--- src/rtl/alu_exec_seq_pkg.sv ---
// Shared definitions for the multi-cycle execute stage: ALU op codes and
// sequencer state encoding.
package alu_exec_seq_pkg;

  localparam logic [2:0] OP_ADD = 3'b000;
  localparam logic [2:0] OP_SUB = 3'b001;
  localparam logic [2:0] OP_AND = 3'b010;
  localparam logic [2:0] OP_OR  = 3'b011;
  localparam logic [2:0] OP_XOR = 3'b100;
  localparam logic [2:0] OP_NOT = 3'b101;
  localparam logic [2:0] OP_SHL = 3'b110;
  localparam logic [2:0] OP_SHR = 3'b111;

  typedef enum logic [2:0] {
    S_IDLE    = 3'd0,
    S_FETCH_A = 3'd1,
    S_FETCH_B = 3'd2,
    S_EXEC    = 3'd3,
    S_WRITE   = 3'd4
  } state_t;

endpackage

--- src/rtl/alu_exec_seq_alu_core.sv ---
// Purely combinational ALU: n-bit wrap-around result plus zero and
// carry/borrow/shift-out flags.
module alu_core
  import alu_exec_seq_pkg::*;
#(
  parameter int n = 16
) (
  input  logic [2:0]   op,
  input  logic [n-1:0] a,
  input  logic [n-1:0] b,
  output logic [n-1:0] result,
  output logic         zero,
  output logic         carry
);

  logic [n:0] wide;

  // Compute an (n+1)-bit value so the extra bit carries carry/borrow out.
  always_comb begin
    wide  = {(n+1){1'b0}};
    carry = 1'b0;
    case (op)
      OP_ADD: begin
        wide  = {1'b0, a} + {1'b0, b};
        carry = wide[n];
      end
      OP_SUB: begin
        wide  = {1'b0, a} - {1'b0, b};
        carry = wide[n];
      end
      OP_AND: wide = {1'b0, a & b};
      OP_OR:  wide = {1'b0, a | b};
      OP_XOR: wide = {1'b0, a ^ b};
      OP_NOT: wide = {1'b0, ~a};
      OP_SHL: begin
        wide  = {a, 1'b0};
        carry = a[n-1];
      end
      OP_SHR: begin
        wide  = {2'b00, a[n-1:1]};
        carry = a[0];
      end
      default: begin
        wide  = {(n+1){1'b0}};
        carry = 1'b0;
      end
    endcase
    result = wide[n-1:0];
    zero   = (wide[n-1:0] == {n{1'b0}});
  end

endmodule

--- src/rtl/alu_exec_seq.sv ---
// Multi-cycle execute stage: fetches two operands through a single read
// port, runs the ALU, then writes the result back with zero/carry flags.
module alu_exec_seq
  import alu_exec_seq_pkg::*;
#(
  parameter int m = 2,
  parameter int n = 16
) (
  input  logic         clk,
  input  logic         clr,
  input  logic         start,
  input  logic [2:0]   op,
  input  logic [m-1:0] srcA,
  input  logic [m-1:0] srcB,
  input  logic [m-1:0] dest,
  input  logic [n-1:0] regData,
  output logic [m-1:0] readAddr,
  output logic [m-1:0] writeAddr,
  output logic         writeEnable,
  output logic [n-1:0] dataOut,
  output logic         busy,
  output logic         done,
  output logic         zeroFlag,
  output logic         carryFlag
);

  state_t       state;
  state_t       state_next;
  logic [2:0]   op_q;
  logic [m-1:0] src_b_q;
  logic [m-1:0] dest_q;
  logic [n-1:0] opa;
  logic [n-1:0] opb;
  logic [n-1:0] alu_result;
  logic         alu_zero;
  logic         alu_carry;

  alu_core #(.n(n)) u_alu (
    .op     (op_q),
    .a      (opa),
    .b      (opb),
    .result (alu_result),
    .zero   (alu_zero),
    .carry  (alu_carry)
  );

  // State register.
  always_ff @(posedge clk) begin
    if (clr) begin
      state <= S_IDLE;
    end else begin
      state <= state_next;
    end
  end

  // Fixed-latency sequence; start is only looked at in IDLE.
  always_comb begin
    state_next = state;
    case (state)
      S_IDLE: begin
        if (start) begin
          state_next = S_FETCH_A;
        end else begin
          state_next = S_IDLE;
        end
      end
      S_FETCH_A: state_next = S_FETCH_B;
      S_FETCH_B: state_next = S_EXEC;
      S_EXEC:    state_next = S_WRITE;
      S_WRITE:   state_next = S_IDLE;
      default:   state_next = S_IDLE;
    endcase
  end

  assign busy = (state != S_IDLE);

  // Datapath and registered outputs; readAddr is set one edge early so it
  // is stable for the whole fetch cycle.
  always_ff @(posedge clk) begin
    if (clr) begin
      op_q        <= 3'b000;
      src_b_q     <= {m{1'b0}};
      dest_q      <= {m{1'b0}};
      opa         <= {n{1'b0}};
      opb         <= {n{1'b0}};
      readAddr    <= {m{1'b0}};
      writeAddr   <= {m{1'b0}};
      dataOut     <= {n{1'b0}};
      writeEnable <= 1'b0;
      done        <= 1'b0;
      zeroFlag    <= 1'b0;
      carryFlag   <= 1'b0;
    end else begin
      writeEnable <= (state == S_EXEC);
      done        <= (state == S_WRITE);
      case (state)
        S_IDLE: begin
          if (start) begin
            op_q     <= op;
            src_b_q  <= srcB;
            dest_q   <= dest;
            readAddr <= srcA;
          end
        end
        S_FETCH_A: begin
          opa      <= regData;
          readAddr <= src_b_q;
        end
        S_FETCH_B: begin
          opb <= regData;
        end
        S_EXEC: begin
          writeAddr <= dest_q;
          dataOut   <= alu_result;
          zeroFlag  <= alu_zero;
          carryFlag <= alu_carry;
        end
        S_WRITE: begin
          op_q <= op_q;
        end
        default: begin
          op_q <= op_q;
        end
      endcase
    end
  end

endmodule

--- config.mk ---
export PLATFORM = asap7
export DESIGN_NAME = alu_exec_seq
export DESIGN_NICKNAME = d
export VERILOG_FILES = /design/src/rtl/alu_exec_seq_pkg.sv /design/src/rtl/alu_exec_seq_alu_core.sv /design/src/rtl/alu_exec_seq.sv
export SDC_FILE = /design/constraint.sdc
export NUM_CORES = 1
export LEC_CHECK = 0
export BUFFER_PORTS_ARGS = -buffer_cell BUFx4_ASAP7_75t_R
export CORE_MARGIN = 0.75
export CORE_UTILIZATION = 40
export CORNER = TC
export CTS_CLUSTER_SIZE = 16
export DETAILED_ROUTE_END_ITERATION = 6
export PLACE_DENSITY_LB_ADDON = 0.1
export REMOVE_ABC_BUFFERS = 1
export SYNTH_ARGS = -nofsm -noshare
export SYNTH_HDL_FRONTEND = slang
export SYNTH_HIERARCHICAL = 1
export SYNTH_MINIMUM_KEEP_SIZE = 0
export SYNTH_SLANG_ARGS = --single-unit
--- constraint.sdc ---
# times in ps, capacitances in fF
create_clock -name clk -period 520 [get_ports clk]
set_input_delay 52 -clock clk [delete_from_list [all_inputs] [get_ports clk]]
set_output_delay 52 -clock clk [all_outputs]
set_load 2 [all_outputs]
==> results.sh, run 1 <==
export IMPL_yosys_cell_types_count=44
export IMPL_syn_area_per_cell_sq_um=0.1163
export IMPL_row_count=53
export IMPL_drv_slew=0
export IMPL_ir_worst_vdd_v=0.002086
export IMPL_cp_arrival_ps=549
export IMPL_synth_top_area_share_pct=22.82
export IMPL_yosys_warnings=33
export IMPL_vias=6905
export IMPL_cts_resized=0
export IMPL_synth_async_reset_ratio_pct=0
export IMPL_grt_pass1_vias=6254
export IMPL_cts_tree="built"
export IMPL_dieHeight_um=16.02
export IMPL_cts_setup_buffers=0
export IMPL_final_cell_area_sq_um=92.01
export IMPL_die_area_sq_um=256.7
export IMPL_cts_buffers=9
export IMPL_nFillCells=1129
export IMPL_synth_main_ff_cell="DFFHQNx1"
export IMPL_core_region_area_sq_um=207.1
export IMPL_finalHoldViolCount=0
export IMPL_clk_latency_ps=65
export IMPL_fp_dieW_um=16.02
export IMPL_grt_pass1_wl_um=3321
export IMPL_grt_usage_pct=10.10
export IMPL_worstPathMaxFanout=6
export IMPL_min_path_type="in2reg"
export IMPL_outcome="complete, no violations"
export IMPL_max_cap_violations=0
export IMPL_cts_root_buf="BUFx4"
export IMPL_dp_slack_ps=23.45
export IMPL_post_synth_most_frequent_cells="INVx1 (112), OA211x2 (69), DFFHQNx1 (66)"
export IMPL_hold_buffers=0
export IMPL_post_route_util_pct=44.43
export IMPL_skew_ps=5.327
export IMPL_port_buffers=52
export IMPL_via_per_inst=8.010
export IMPL_worst_slew_pin_transition_ps=228.3
export IMPL_drt_iter0_markers=222
export IMPL_drive_gt1_share_pct=42.86
export IMPL_hpwl_um=1610
export IMPL_synth_seq_cells=66
export IMPL_syn2layout_area_growth_pct=9.093
export IMPL_syn_inst=725
export IMPL_critical_path_class="reg2reg"
export IMPL_dpl_cell_area_sq_um=89.70
export IMPL_worstSetupStartpointType="register"
export IMPL_end_kind="register"
export IMPL_tns_ps=0
export IMPL_leakage_uw=0.08829
export IMPL_routed_wl_um=2172
export IMPL_grt_max_degree=40
export IMPL_syn_area_sq_um=84.35
export IMPL_synth_most_common_cell="INVx1"
export IMPL_wire_per_inst_um=2.520
export IMPL_drt_pass1_iterations=3
export IMPL_max_slew_margin_pct=28.64
export IMPL_cts_max_path_buffers=2
export IMPL_finalCritPeriodShare_pct=95.74
export IMPL_ant_nets=0
export IMPL_fin_crit_ps=497.8
export IMPL_num_antenna_cells=0
export IMPL_fmax_ghz=2.009
export IMPL_setup_viol=0
export IMPL_seq_area_frac_synth_pct=22.82
export IMPL_io_pins=53
export IMPL_total_power_uw=833.7
export IMPL_drc=0
export IMPL_rsz0062_at_grt="false"
export IMPL_place_gp_congestion=0.6193
export IMPL_setup_ws_ps=22.15
export IMPL_cellPowerDensity_mw_per_mm2=9060
export IMPL_grt_overflow=0
export IMPL_cp_required_ps=571
export IMPL_cts_sinks=66
export IMPL_final_nets=781
export IMPL_synthTopCellsByArea="DFFHQNx1 (23%), OA211x2 (9.5%), MAJx2 (6.4%)"
export IMPL_path_clk_slew_ps=24
export IMPL_htree_levels=3
export IMPL_initial_utilization_pct=40.73
export IMPL_yosysTopAreaCell="DFFHQNx1"
==> path summary, 6_finish.rpt <==
check,from,to,cells after the start,slack [ps]
max,opa[0],zeroFlag,15,22
min,clr,readAddr[1],2,5
max reg2reg,opa[0],zeroFlag,15,22
min reg2reg,src_b_q[1],readAddr[1],1,63
==> critical path, stage by stage, from the launching register on <==
cell	delay, ps
DFFHQNx1	50
INVx1	26
INVx1	17
AND2x2	24
FAx1	35
AO21x1	29
AO221x1	36
AND2x2	25
AO221x1	31
XNOR2x2	38
AOI221x1	20
AND5x1	43
AND4x1	32
AND4x2	35
OR4x1	16
OA211x2	26
==> state kept, by name, summed over array words and instances (netlist names) <==
name         flops
src_b_q          2
readAddr         2
writeEnable      1
opb             16
dest_q           2
op_q             3
dataOut         16
carryFlag        1
writeAddr        2
state            3
zeroFlag         1
opa             16
done             1
==> through the flow <==
step / hold slack, ps / instances
6_report: 4.559 / 862
2_1_floorplan: 50.11 / 663
3_3_place_gp: 64.09 / 846
4_1_cts: 4.067 / 862
5_1_grt: 4.182 / 862
3_5_place_dp: 63.41 / 846
==> power by group <==
part           switching, uW  leakage, uW  internal [uW]  total (uW)
combinational            267       0.0705            228         495
sequential              10.4       0.0147            186         196
clock                   58.6      0.00315           84.0         143
==> cells by family (layout without fill, tap and decap cells) <==
kind of cell,Yosys count,count (layout),synth area share (%)
AND/OR/NAND/NOR,196,196,21.73
flip-flops,66,66,22.82
AO/OA/AOI/OAI,208,208,29.99
XOR/XNOR,32,32,6.085
adder cells (fa/ha/maj),43,43,6.863
buffers and inverters,180,211,12.52
==> metal layers <==
metal  up-vias  wire length (um)  global-route usage, %
M7           -                 0                      0
M6           0                 0                      0
M5           0                45                  2.053
M4          48               135                  2.231
M3         335              1115                  21.29
M2        3900               875                  23.00
M1        2622                 -                      -
==> layout make-up <==
| cell class | count | area (sq um) | share of cell area [%] |
|---|---|---|---|
| Timing Repair Buffer | 77 | 7.552 | 8.208 |
| Clock buffer | 15 | 2.216 | 2.408 |
| Multi-Input combinational cell | 479 | 54.54 | 59.28 |
| Inverter | 118 | 5.263 | 5.720 |
| Tap cell | 106 | 3.091 | 3.359 |
| Clock inverter | 1 | 0.1021 | 0.1109 |
| Sequential cell | 66 | 19.25 | 20.92 |
==> layout by cell type, fill, tap and decap left out, types with 5 or more instances in the layout <==
| master | count |
|---|---|
| XOR2x2 | 19 |
| AOI221x1 | 7 |
| AO222x2 | 5 |
| XNOR2x2 | 13 |
| OA211x2 | 69 |
| OR3x1 | 25 |
| OR4x1 | 38 |
| AND3x1 | 20 |
| OA21x2 | 10 |
| AND4x1 | 8 |
| OR2x2 | 9 |
| OAI21x1 | 6 |
| MAJx2 | 41 |
| NOR2x1 | 13 |
| AND2x2 | 47 |
| AOI21x1 | 11 |
| NAND2x1 | 27 |
| AO21x1 | 45 |
| BUFx3 | 24 |
| BUFx4 | 61 |
| INVx1 | 112 |
| AO32x1 | 17 |
| INVx2 | 5 |
| DFFHQNx1 | 66 |
| AO221x1 | 12 |
| AO22x1 | 9 |
Power figures use the tool's default switching activity.
==> inputs of run 2 (changes only) <==
- ABC_AREA: unset -> 1
- CTS_BUF_LIST: unset -> BUFx8_ASAP7_75t_R
- PLACE_DENSITY_LB_ADDON: 0.1 -> unset
==> run 2 against run 1 <==
Net effect:
- register-to-register slack improved by 60 ps
- utilization fell by 0.85 points
- setup slack improved by 60 ps
- non-clock buffer count decreased by 22
- count of clock-buffer cells in the layout shrank 6
- first-iteration DRC count fell by 50%
- wire length fell by 9.9%
- cell count increased by 18%
- critical path type unchanged
- power down 16%
- via count down 2.0%
- combinational power fell by 24%
==> results.sh, run 2 <==
export IMPL_final_nets=927
export IMPL_ir_worst_vdd_v=0.001695
export IMPL_drt_pass1_iterations=4
export IMPL_ant_nets=0
export IMPL_synth_most_common_cell="INVx1"
export IMPL_syn_area_sq_um=96.70
export IMPL_fp_dieW_um=17.05
export IMPL_path_cells="INVx1 -> INVx1 -> NAND2x2 -> INVx1 -> OA211x2 -> OR3x1 -> AOI21x1 -> NAND2x2 -> NOR2x2 -> NAND3x1 -> NOR3x1 -> OAI21x1 -> AOI21x1"
export IMPL_grt_max_degree=36
export IMPL_vias=6766
export IMPL_die_area_sq_um=290.6
export IMPL_dpl_cell_area_sq_um=101.4
export IMPL_p_int_uw=371.5
export IMPL_clk_latency_ps=55
export IMPL_finalHoldViolCount=0
export IMPL_finalCritPeriodShare_pct=84.29
export IMPL_synth_main_ff_cell="DFFHQNx1"
export IMPL_outcome="complete, no violations"
export IMPL_synth_top_area_share_pct=19.90
export IMPL_crit_top_cell="INVx1"
export IMPL_skew_ps=3.325
export IMPL_place_gp_congestion=0.5737
export IMPL_tns_ps=0
export IMPL_grt_usage_pct=8.527
export IMPL_cp_slowest_cell="INVx1"
export IMPL_synthAdderAreaFrac_pct=0.8293
export IMPL_worst_slew_pin_transition_ps=202.4
export IMPL_fmax_ghz=2.282
export IMPL_fin_crit_ps=438.3
export IMPL_cts_resized=0
export IMPL_cts_max_path_buffers=2
export IMPL_synth_xor_area_share_pct=4.343
export IMPL_setup_viol=0
export IMPL_m4_usage_pct=1.512
export IMPL_slowest_delay_ps=56
export IMPL_switching_share_pct=46.67
export IMPL_yosys_cell_types_count=44
export IMPL_final_cell_area_sq_um=103.9
export IMPL_yosys_warnings=33
export IMPL_grt_busiest_layer="M2"
export IMPL_synth_seq_cells=66
export IMPL_cts_buffers=9
export IMPL_critical_path_top_delay_family="buffers and inverters"
export IMPL_initial_utilization_pct=40.54
export IMPL_cts_root_buf="BUFx8"
export IMPL_seq_area_frac_synth_pct=19.90
export IMPL_synth_async_reset_ratio_pct=0
export IMPL_max_slew_margin_pct=36.74
export IMPL_routed_wl_um=1957
export IMPL_cellPowerDensity_mw_per_mm2=6705
export IMPL_min_path_type="in2reg"
export IMPL_yosysTopAreaCell="DFFHQNx1"
export IMPL_max_cap_violations=0
export IMPL_reg_largest_list="dataOut: 16 flops, opa: 16 flops, opb: 16 flops"
export IMPL_synth_comb_area_leader="simple AND/OR/NAND/NOR gates"
export IMPL_cts_sinks=66
export IMPL_layout_commonest_cell="INVx1"
export IMPL_p_clk_share_pct=20.3
export IMPL_nFillCells=1290
export IMPL_row_count=57
export IMPL_worstPathMaxFanout=12
export IMPL_worstSetupStartpointType="register"
export IMPL_synthTopCellsByArea="DFFHQNx1 (20%), NAND2x1 (11%), AOI21x1 (9.2%)"
export IMPL_cp_arrival_ps=479
export IMPL_htree_levels=3
export IMPL_wire_per_inst_um=1.926
export IMPL_num_antenna_cells=0
export IMPL_hpwl_um=1587
export IMPL_via_per_inst=6.659
export IMPL_critical_path_class="reg2reg"
export IMPL_switchingPower_uw=325.3
export IMPL_hold_buffers=0
export IMPL_final_cell_mix="INVx1 (154), NAND2x1 (120), NOR2x1 (97)"
export IMPL_drc=0
export IMPL_dieHeight_um=17.05
export IMPL_drv_slew=0
export IMPL_rsz0062_at_grt="false"
export IMPL_io_pins=53
export IMPL_final_cells=1016
export IMPL_cp_buffers_inverters=3
export IMPL_grt_use_m3_pct=16.74
export IMPL_end_kind="register"
export IMPL_grt_use_m2_pct=21.16
export IMPL_core_region_area_sq_um=238.5
export IMPL_power_frac_seq_pct=26.1
export IMPL_drt_iter0_markers=111
export IMPL_yosys_area_share_simple_pct=33.84
export IMPL_synth_compound_area_share_pct=28.94
export IMPL_grt_pass1_vias=6185
export IMPL_path_clk_slew_ps=19
export IMPL_cts_setup_buffers=0
export IMPL_grt_overflow=0
export IMPL_cp_required_ps=561
export IMPL_drive_gt1_share_pct=20.84
export IMPL_syn_area_per_cell_sq_um=0.1109
export IMPL_comb_power_share_pct=53.7
export IMPL_dp_cells=1000
export IMPL_cts_tree="built"
export IMPL_grt_pass1_wl_um=3094
export IMPL_syn2layout_area_growth_pct=7.494
export IMPL_post_synth_most_frequent_cells="INVx1 (154), NAND2x1 (120), NOR2x1 (97)"
export IMPL_syn_inst=872
export IMPL_port_buffers=52
export IMPL_leakage_uw=0.09016
run 2: metrics by stage:
stage	hold slack (ps)	util, %	worst slack, ps	power, uW
after CTS	24.19	43.58	81.27	699.9
after detailed placement	53.25	42.52	85.07	561.9
after floorplan	46.71	-	108.2	509.7
after global placement	52.77	42.52	87.73	561.2
after global routing	23.96	43.58	58.93	723.8
final	26.54	43.58	81.71	696.9
run 2: path summary, 6_finish.rpt:
path	slack, ps	startpoint	end	depth (start not counted)
worst max-delay path	82	op_q[2]	zeroFlag	13
worst min register to register	52	dataOut[10]	dataOut[10]	1
worst min-delay path	27	srcB[1]	src_b_q[1]	3
worst max register to register	82	op_q[2]	zeroFlag	13
run 2: layer usage:
metal	up-vias	wire, um	share of wire [%]
M1	2824	-	-
M7	-	0	0
M5	0	37	1.9
M2	3642	847	43
M3	261	941	48
M6	0	0	0
M4	39	130	6.6
run 2: logic make-up (layout without fill, tap and decap cells):
logic type	after synthesis	in the layout
flip-flops	66	66
AO/OA/AOI/OAI	232	232
XOR/XNOR	26	26
AND/OR/NAND/NOR	335	335
buffers and inverters	208	238
adder cells (fa/ha/maj)	5	5
run 2: tightest hold or removal path: cells and delay by family:
kind / cells / cell delay [ps]
AND/OR/NAND/NOR: 1 / 13
AO/OA/AOI/OAI: 1 / 10
buffers and inverters: 1 / 22
run 2: final cells by class:
class                           count  area [sq um]  share of cell area [%]
Inverter                          167         7.523                   7.238
Timing Repair Buffer               55         5.628                   5.414
Multi-Input combinational cell    598         65.70                   63.21
Sequential cell                    66         19.25                   18.52
Clock inverter                      7        0.9477                  0.9118
Clock buffer                        9         1.575                   1.515
Tap cell                          114         3.324                   3.198
run 2: power by group through the flow:
stage	clock, uW	sequential, uW	combinational (uW)
floorplan	0	187	323
global placement	0	187	374
detailed placement	0	187	375
CTS	143	182	375
global route	148	182	393
finish	141	182	374
==> inputs of run 3 (changes only) <==
- clock period: 520 -> 360 ps (I/O delays scaled with it)
==> run 3 against run 2 <==
Net effect:
- the flow now finishes with violations (setup timing)
- setup slack got worse by 98 ps
- design area up 13%
- cell count rose by 13%
- highest routed layer unchanged
- flip-flop and latch count did not move
- die area unchanged
- count of clock-buffer cells in the layout is the same
- utilization is 5.8 points higher
- combinational power increased by 72%
- power rose by 59%
==> results.sh, run 3 (synthesis gave the netlist of run 2 again) <==
export IMPL_outcome="finished with violations"
export IMPL_violations="setup timing"
export IMPL_drc=0
export IMPL_post_route_util_pct=49.43
export IMPL_grt_usage_pct=8.798
export IMPL_fmax_ghz=2.659
export IMPL_clk_latency_ps=56
export IMPL_path_clk_slew_ps=19
export IMPL_setup_ws_ps=-16.07
export IMPL_row_count=57
export IMPL_hpwl_um=1682
export IMPL_slowest_delay_ps=59
export IMPL_cts_max_path_buffers=2
export IMPL_max_cap_violations=0
export IMPL_place_gp_congestion=0.6130
export IMPL_final_cell_area_sq_um=117.9
export IMPL_reg_largest_list="dataOut: 16 flops, opa: 16 flops, opb: 16 flops"
export IMPL_fp_dieW_um=17.05
export IMPL_final_nets=1064
export IMPL_finalCritPeriodShare_pct=104.5
export IMPL_cp_arrival_ps=417
export IMPL_worst_slew_pin_transition_ps=206.5
export IMPL_cts_sinks=66
export IMPL_core_region_area_sq_um=238.5
export IMPL_io_pins=53
export IMPL_dieHeight_um=17.05
export IMPL_cp_slowest_cell="DFFHQNx1"
export IMPL_dpl_cell_area_sq_um=113.6
export IMPL_grt_max_degree=36
export IMPL_critical_path_top_delay_family="simple AND/OR/NAND/NOR gates"
export IMPL_setup_viol=2
export IMPL_htree_levels=3
export IMPL_end_kind="register"
export IMPL_grt_use_m3_pct=17.00
export IMPL_wire_per_inst_um=1.747
export IMPL_rsz0062_at_grt="true"
export IMPL_finalHoldViolCount=0
export IMPL_port_buffers=52
export IMPL_syn2layout_area_growth_pct=21.92
export IMPL_cp_required_ps=400
export IMPL_cellPowerDensity_mw_per_mm2=9406
export IMPL_num_antenna_cells=0
export IMPL_final_cell_mix="INVx1 (139), BUFx3 (121), NAND2x1 (118)"
export IMPL_worstPathMaxFanout=4
export IMPL_grt_pass1_wl_um=3202
export IMPL_tns_ps=-24.19
export IMPL_m4_usage_pct=1.773
export IMPL_drive_gt1_share_pct=33.40
export IMPL_hold_buffers=0
export IMPL_grt_overflow=0
export IMPL_drv_slew=0
export IMPL_dp_cells=1129
export IMPL_ir_worst_vdd_v=0.003560
export IMPL_max_slew_margin_pct=35.47
export IMPL_grt_use_m2_pct=22.31
export IMPL_routed_wl_um=2014
export IMPL_min_path_type="in2reg"
export IMPL_cts_buffers=9
export IMPL_leakage_uw=0.1164
export IMPL_drt_pass1_iterations=4
export IMPL_skew_ps=4.052
export IMPL_critical_path_class="reg2reg"
export IMPL_path_cells="INVx2 -> NAND2x1 -> INVx1 -> FAx1 -> NOR2x1 -> NAND3x1 -> AOI21x1 -> OAI21x1 -> INVx1 -> OAI21x1 -> AOI21x1 -> NOR2x1 -> NAND3x1 -> NOR3x1 -> OAI21x1 -> AOI21x1"
export IMPL_fin_crit_ps=376.1
export IMPL_cp_buffers_inverters=3
export IMPL_cts_tree="built"
export IMPL_die_area_sq_um=290.6
export IMPL_layout_commonest_cell="INVx1"
export IMPL_final_cells=1153
export IMPL_drt_iter0_markers=96
export IMPL_via_per_inst=6.330
export IMPL_grt_busiest_layer="M2"
export IMPL_nFillCells=1322
export IMPL_cts_root_buf="BUFx8"
export IMPL_vias=7298
export IMPL_worstSetupStartpointType="register"
export IMPL_grt_pass1_vias=6670
export IMPL_initial_utilization_pct=40.54
export IMPL_ant_nets=0
export IMPL_total_power_uw=1109
## run 3: cell types whose count changed in the layout (fill, tap and decap cells not counted), sizes merged
cell | before | now
BUF | 64 | 201
CKINVDC | 1 | 2
INV | 173 | 172
## run 3: through the flow
step	worst slack (ps)	hold slack (ps)
floorplan	-51.79	30.71
global placement	-18.11	53.06
detailed placement	-22.44	53.33
CTS	-20.17	7.711
global route	-37.03	6.101
finish	-16.07	10.55
## run 3: final timing paths
path	from	endpoint	slack (ps)	cells after the start
min	regData[2]	opa[2]	11	3
max reg2reg	opb[0]	zeroFlag	-16	16
max	opb[0]	zeroFlag	-16	16
min reg2reg	dataOut[14]	dataOut[14]	53	1
## run 3: per-layer routing
metal	share of wire (%)	routed length [um]
M6	0	0
M3	47	947
M7	0	0
M5	1.8	36
M2	45	914
M4	5.8	116
## run 3: power by group
group / total, uW / internal (uW) / switching (uW) / leakage, uW
Sequential: 263 / 249 / 13.8 / 0.0147
Combinational: 645 / 274 / 371 / 0.0987
Clock: 201 / 97.4 / 104 / 0.00306
## run 3: repair_timing
| action | in CTS | in global routing |
|---|---|---|
| resized for setup | 13 | 16 |
| endpoints found under the setup margin | 7 | 9 |
| pin swaps | 16 | 27 |
| cloned | 0 | 0 |
| hold endpoints to repair | 0 | 0 |
| setup buffers | 2 | 6 |
## run 3: cell type report
type / count / area, sq um / area share [%]
Multi-Input combinational cell: 598 / 66.16 / 56.12
Sequential cell: 66 / 19.25 / 16.32
Timing Repair Buffer: 192 / 18.66 / 15.83
Inverter: 167 / 7.771 / 6.592
Tap cell: 114 / 3.324 / 2.820
Clock buffer: 9 / 1.575 / 1.336
Clock inverter: 7 / 1.152 / 0.9770
## run 3: worst register-to-register path, delay by kind of cell (launching register included)
family	cells	stage delay, ps
flip-flops	1	59
adder cells (fa/ha/maj)	1	30
AND/OR/NAND/NOR	6	124
AO/OA/AOI/OAI	6	104
buffers and inverters	3	44
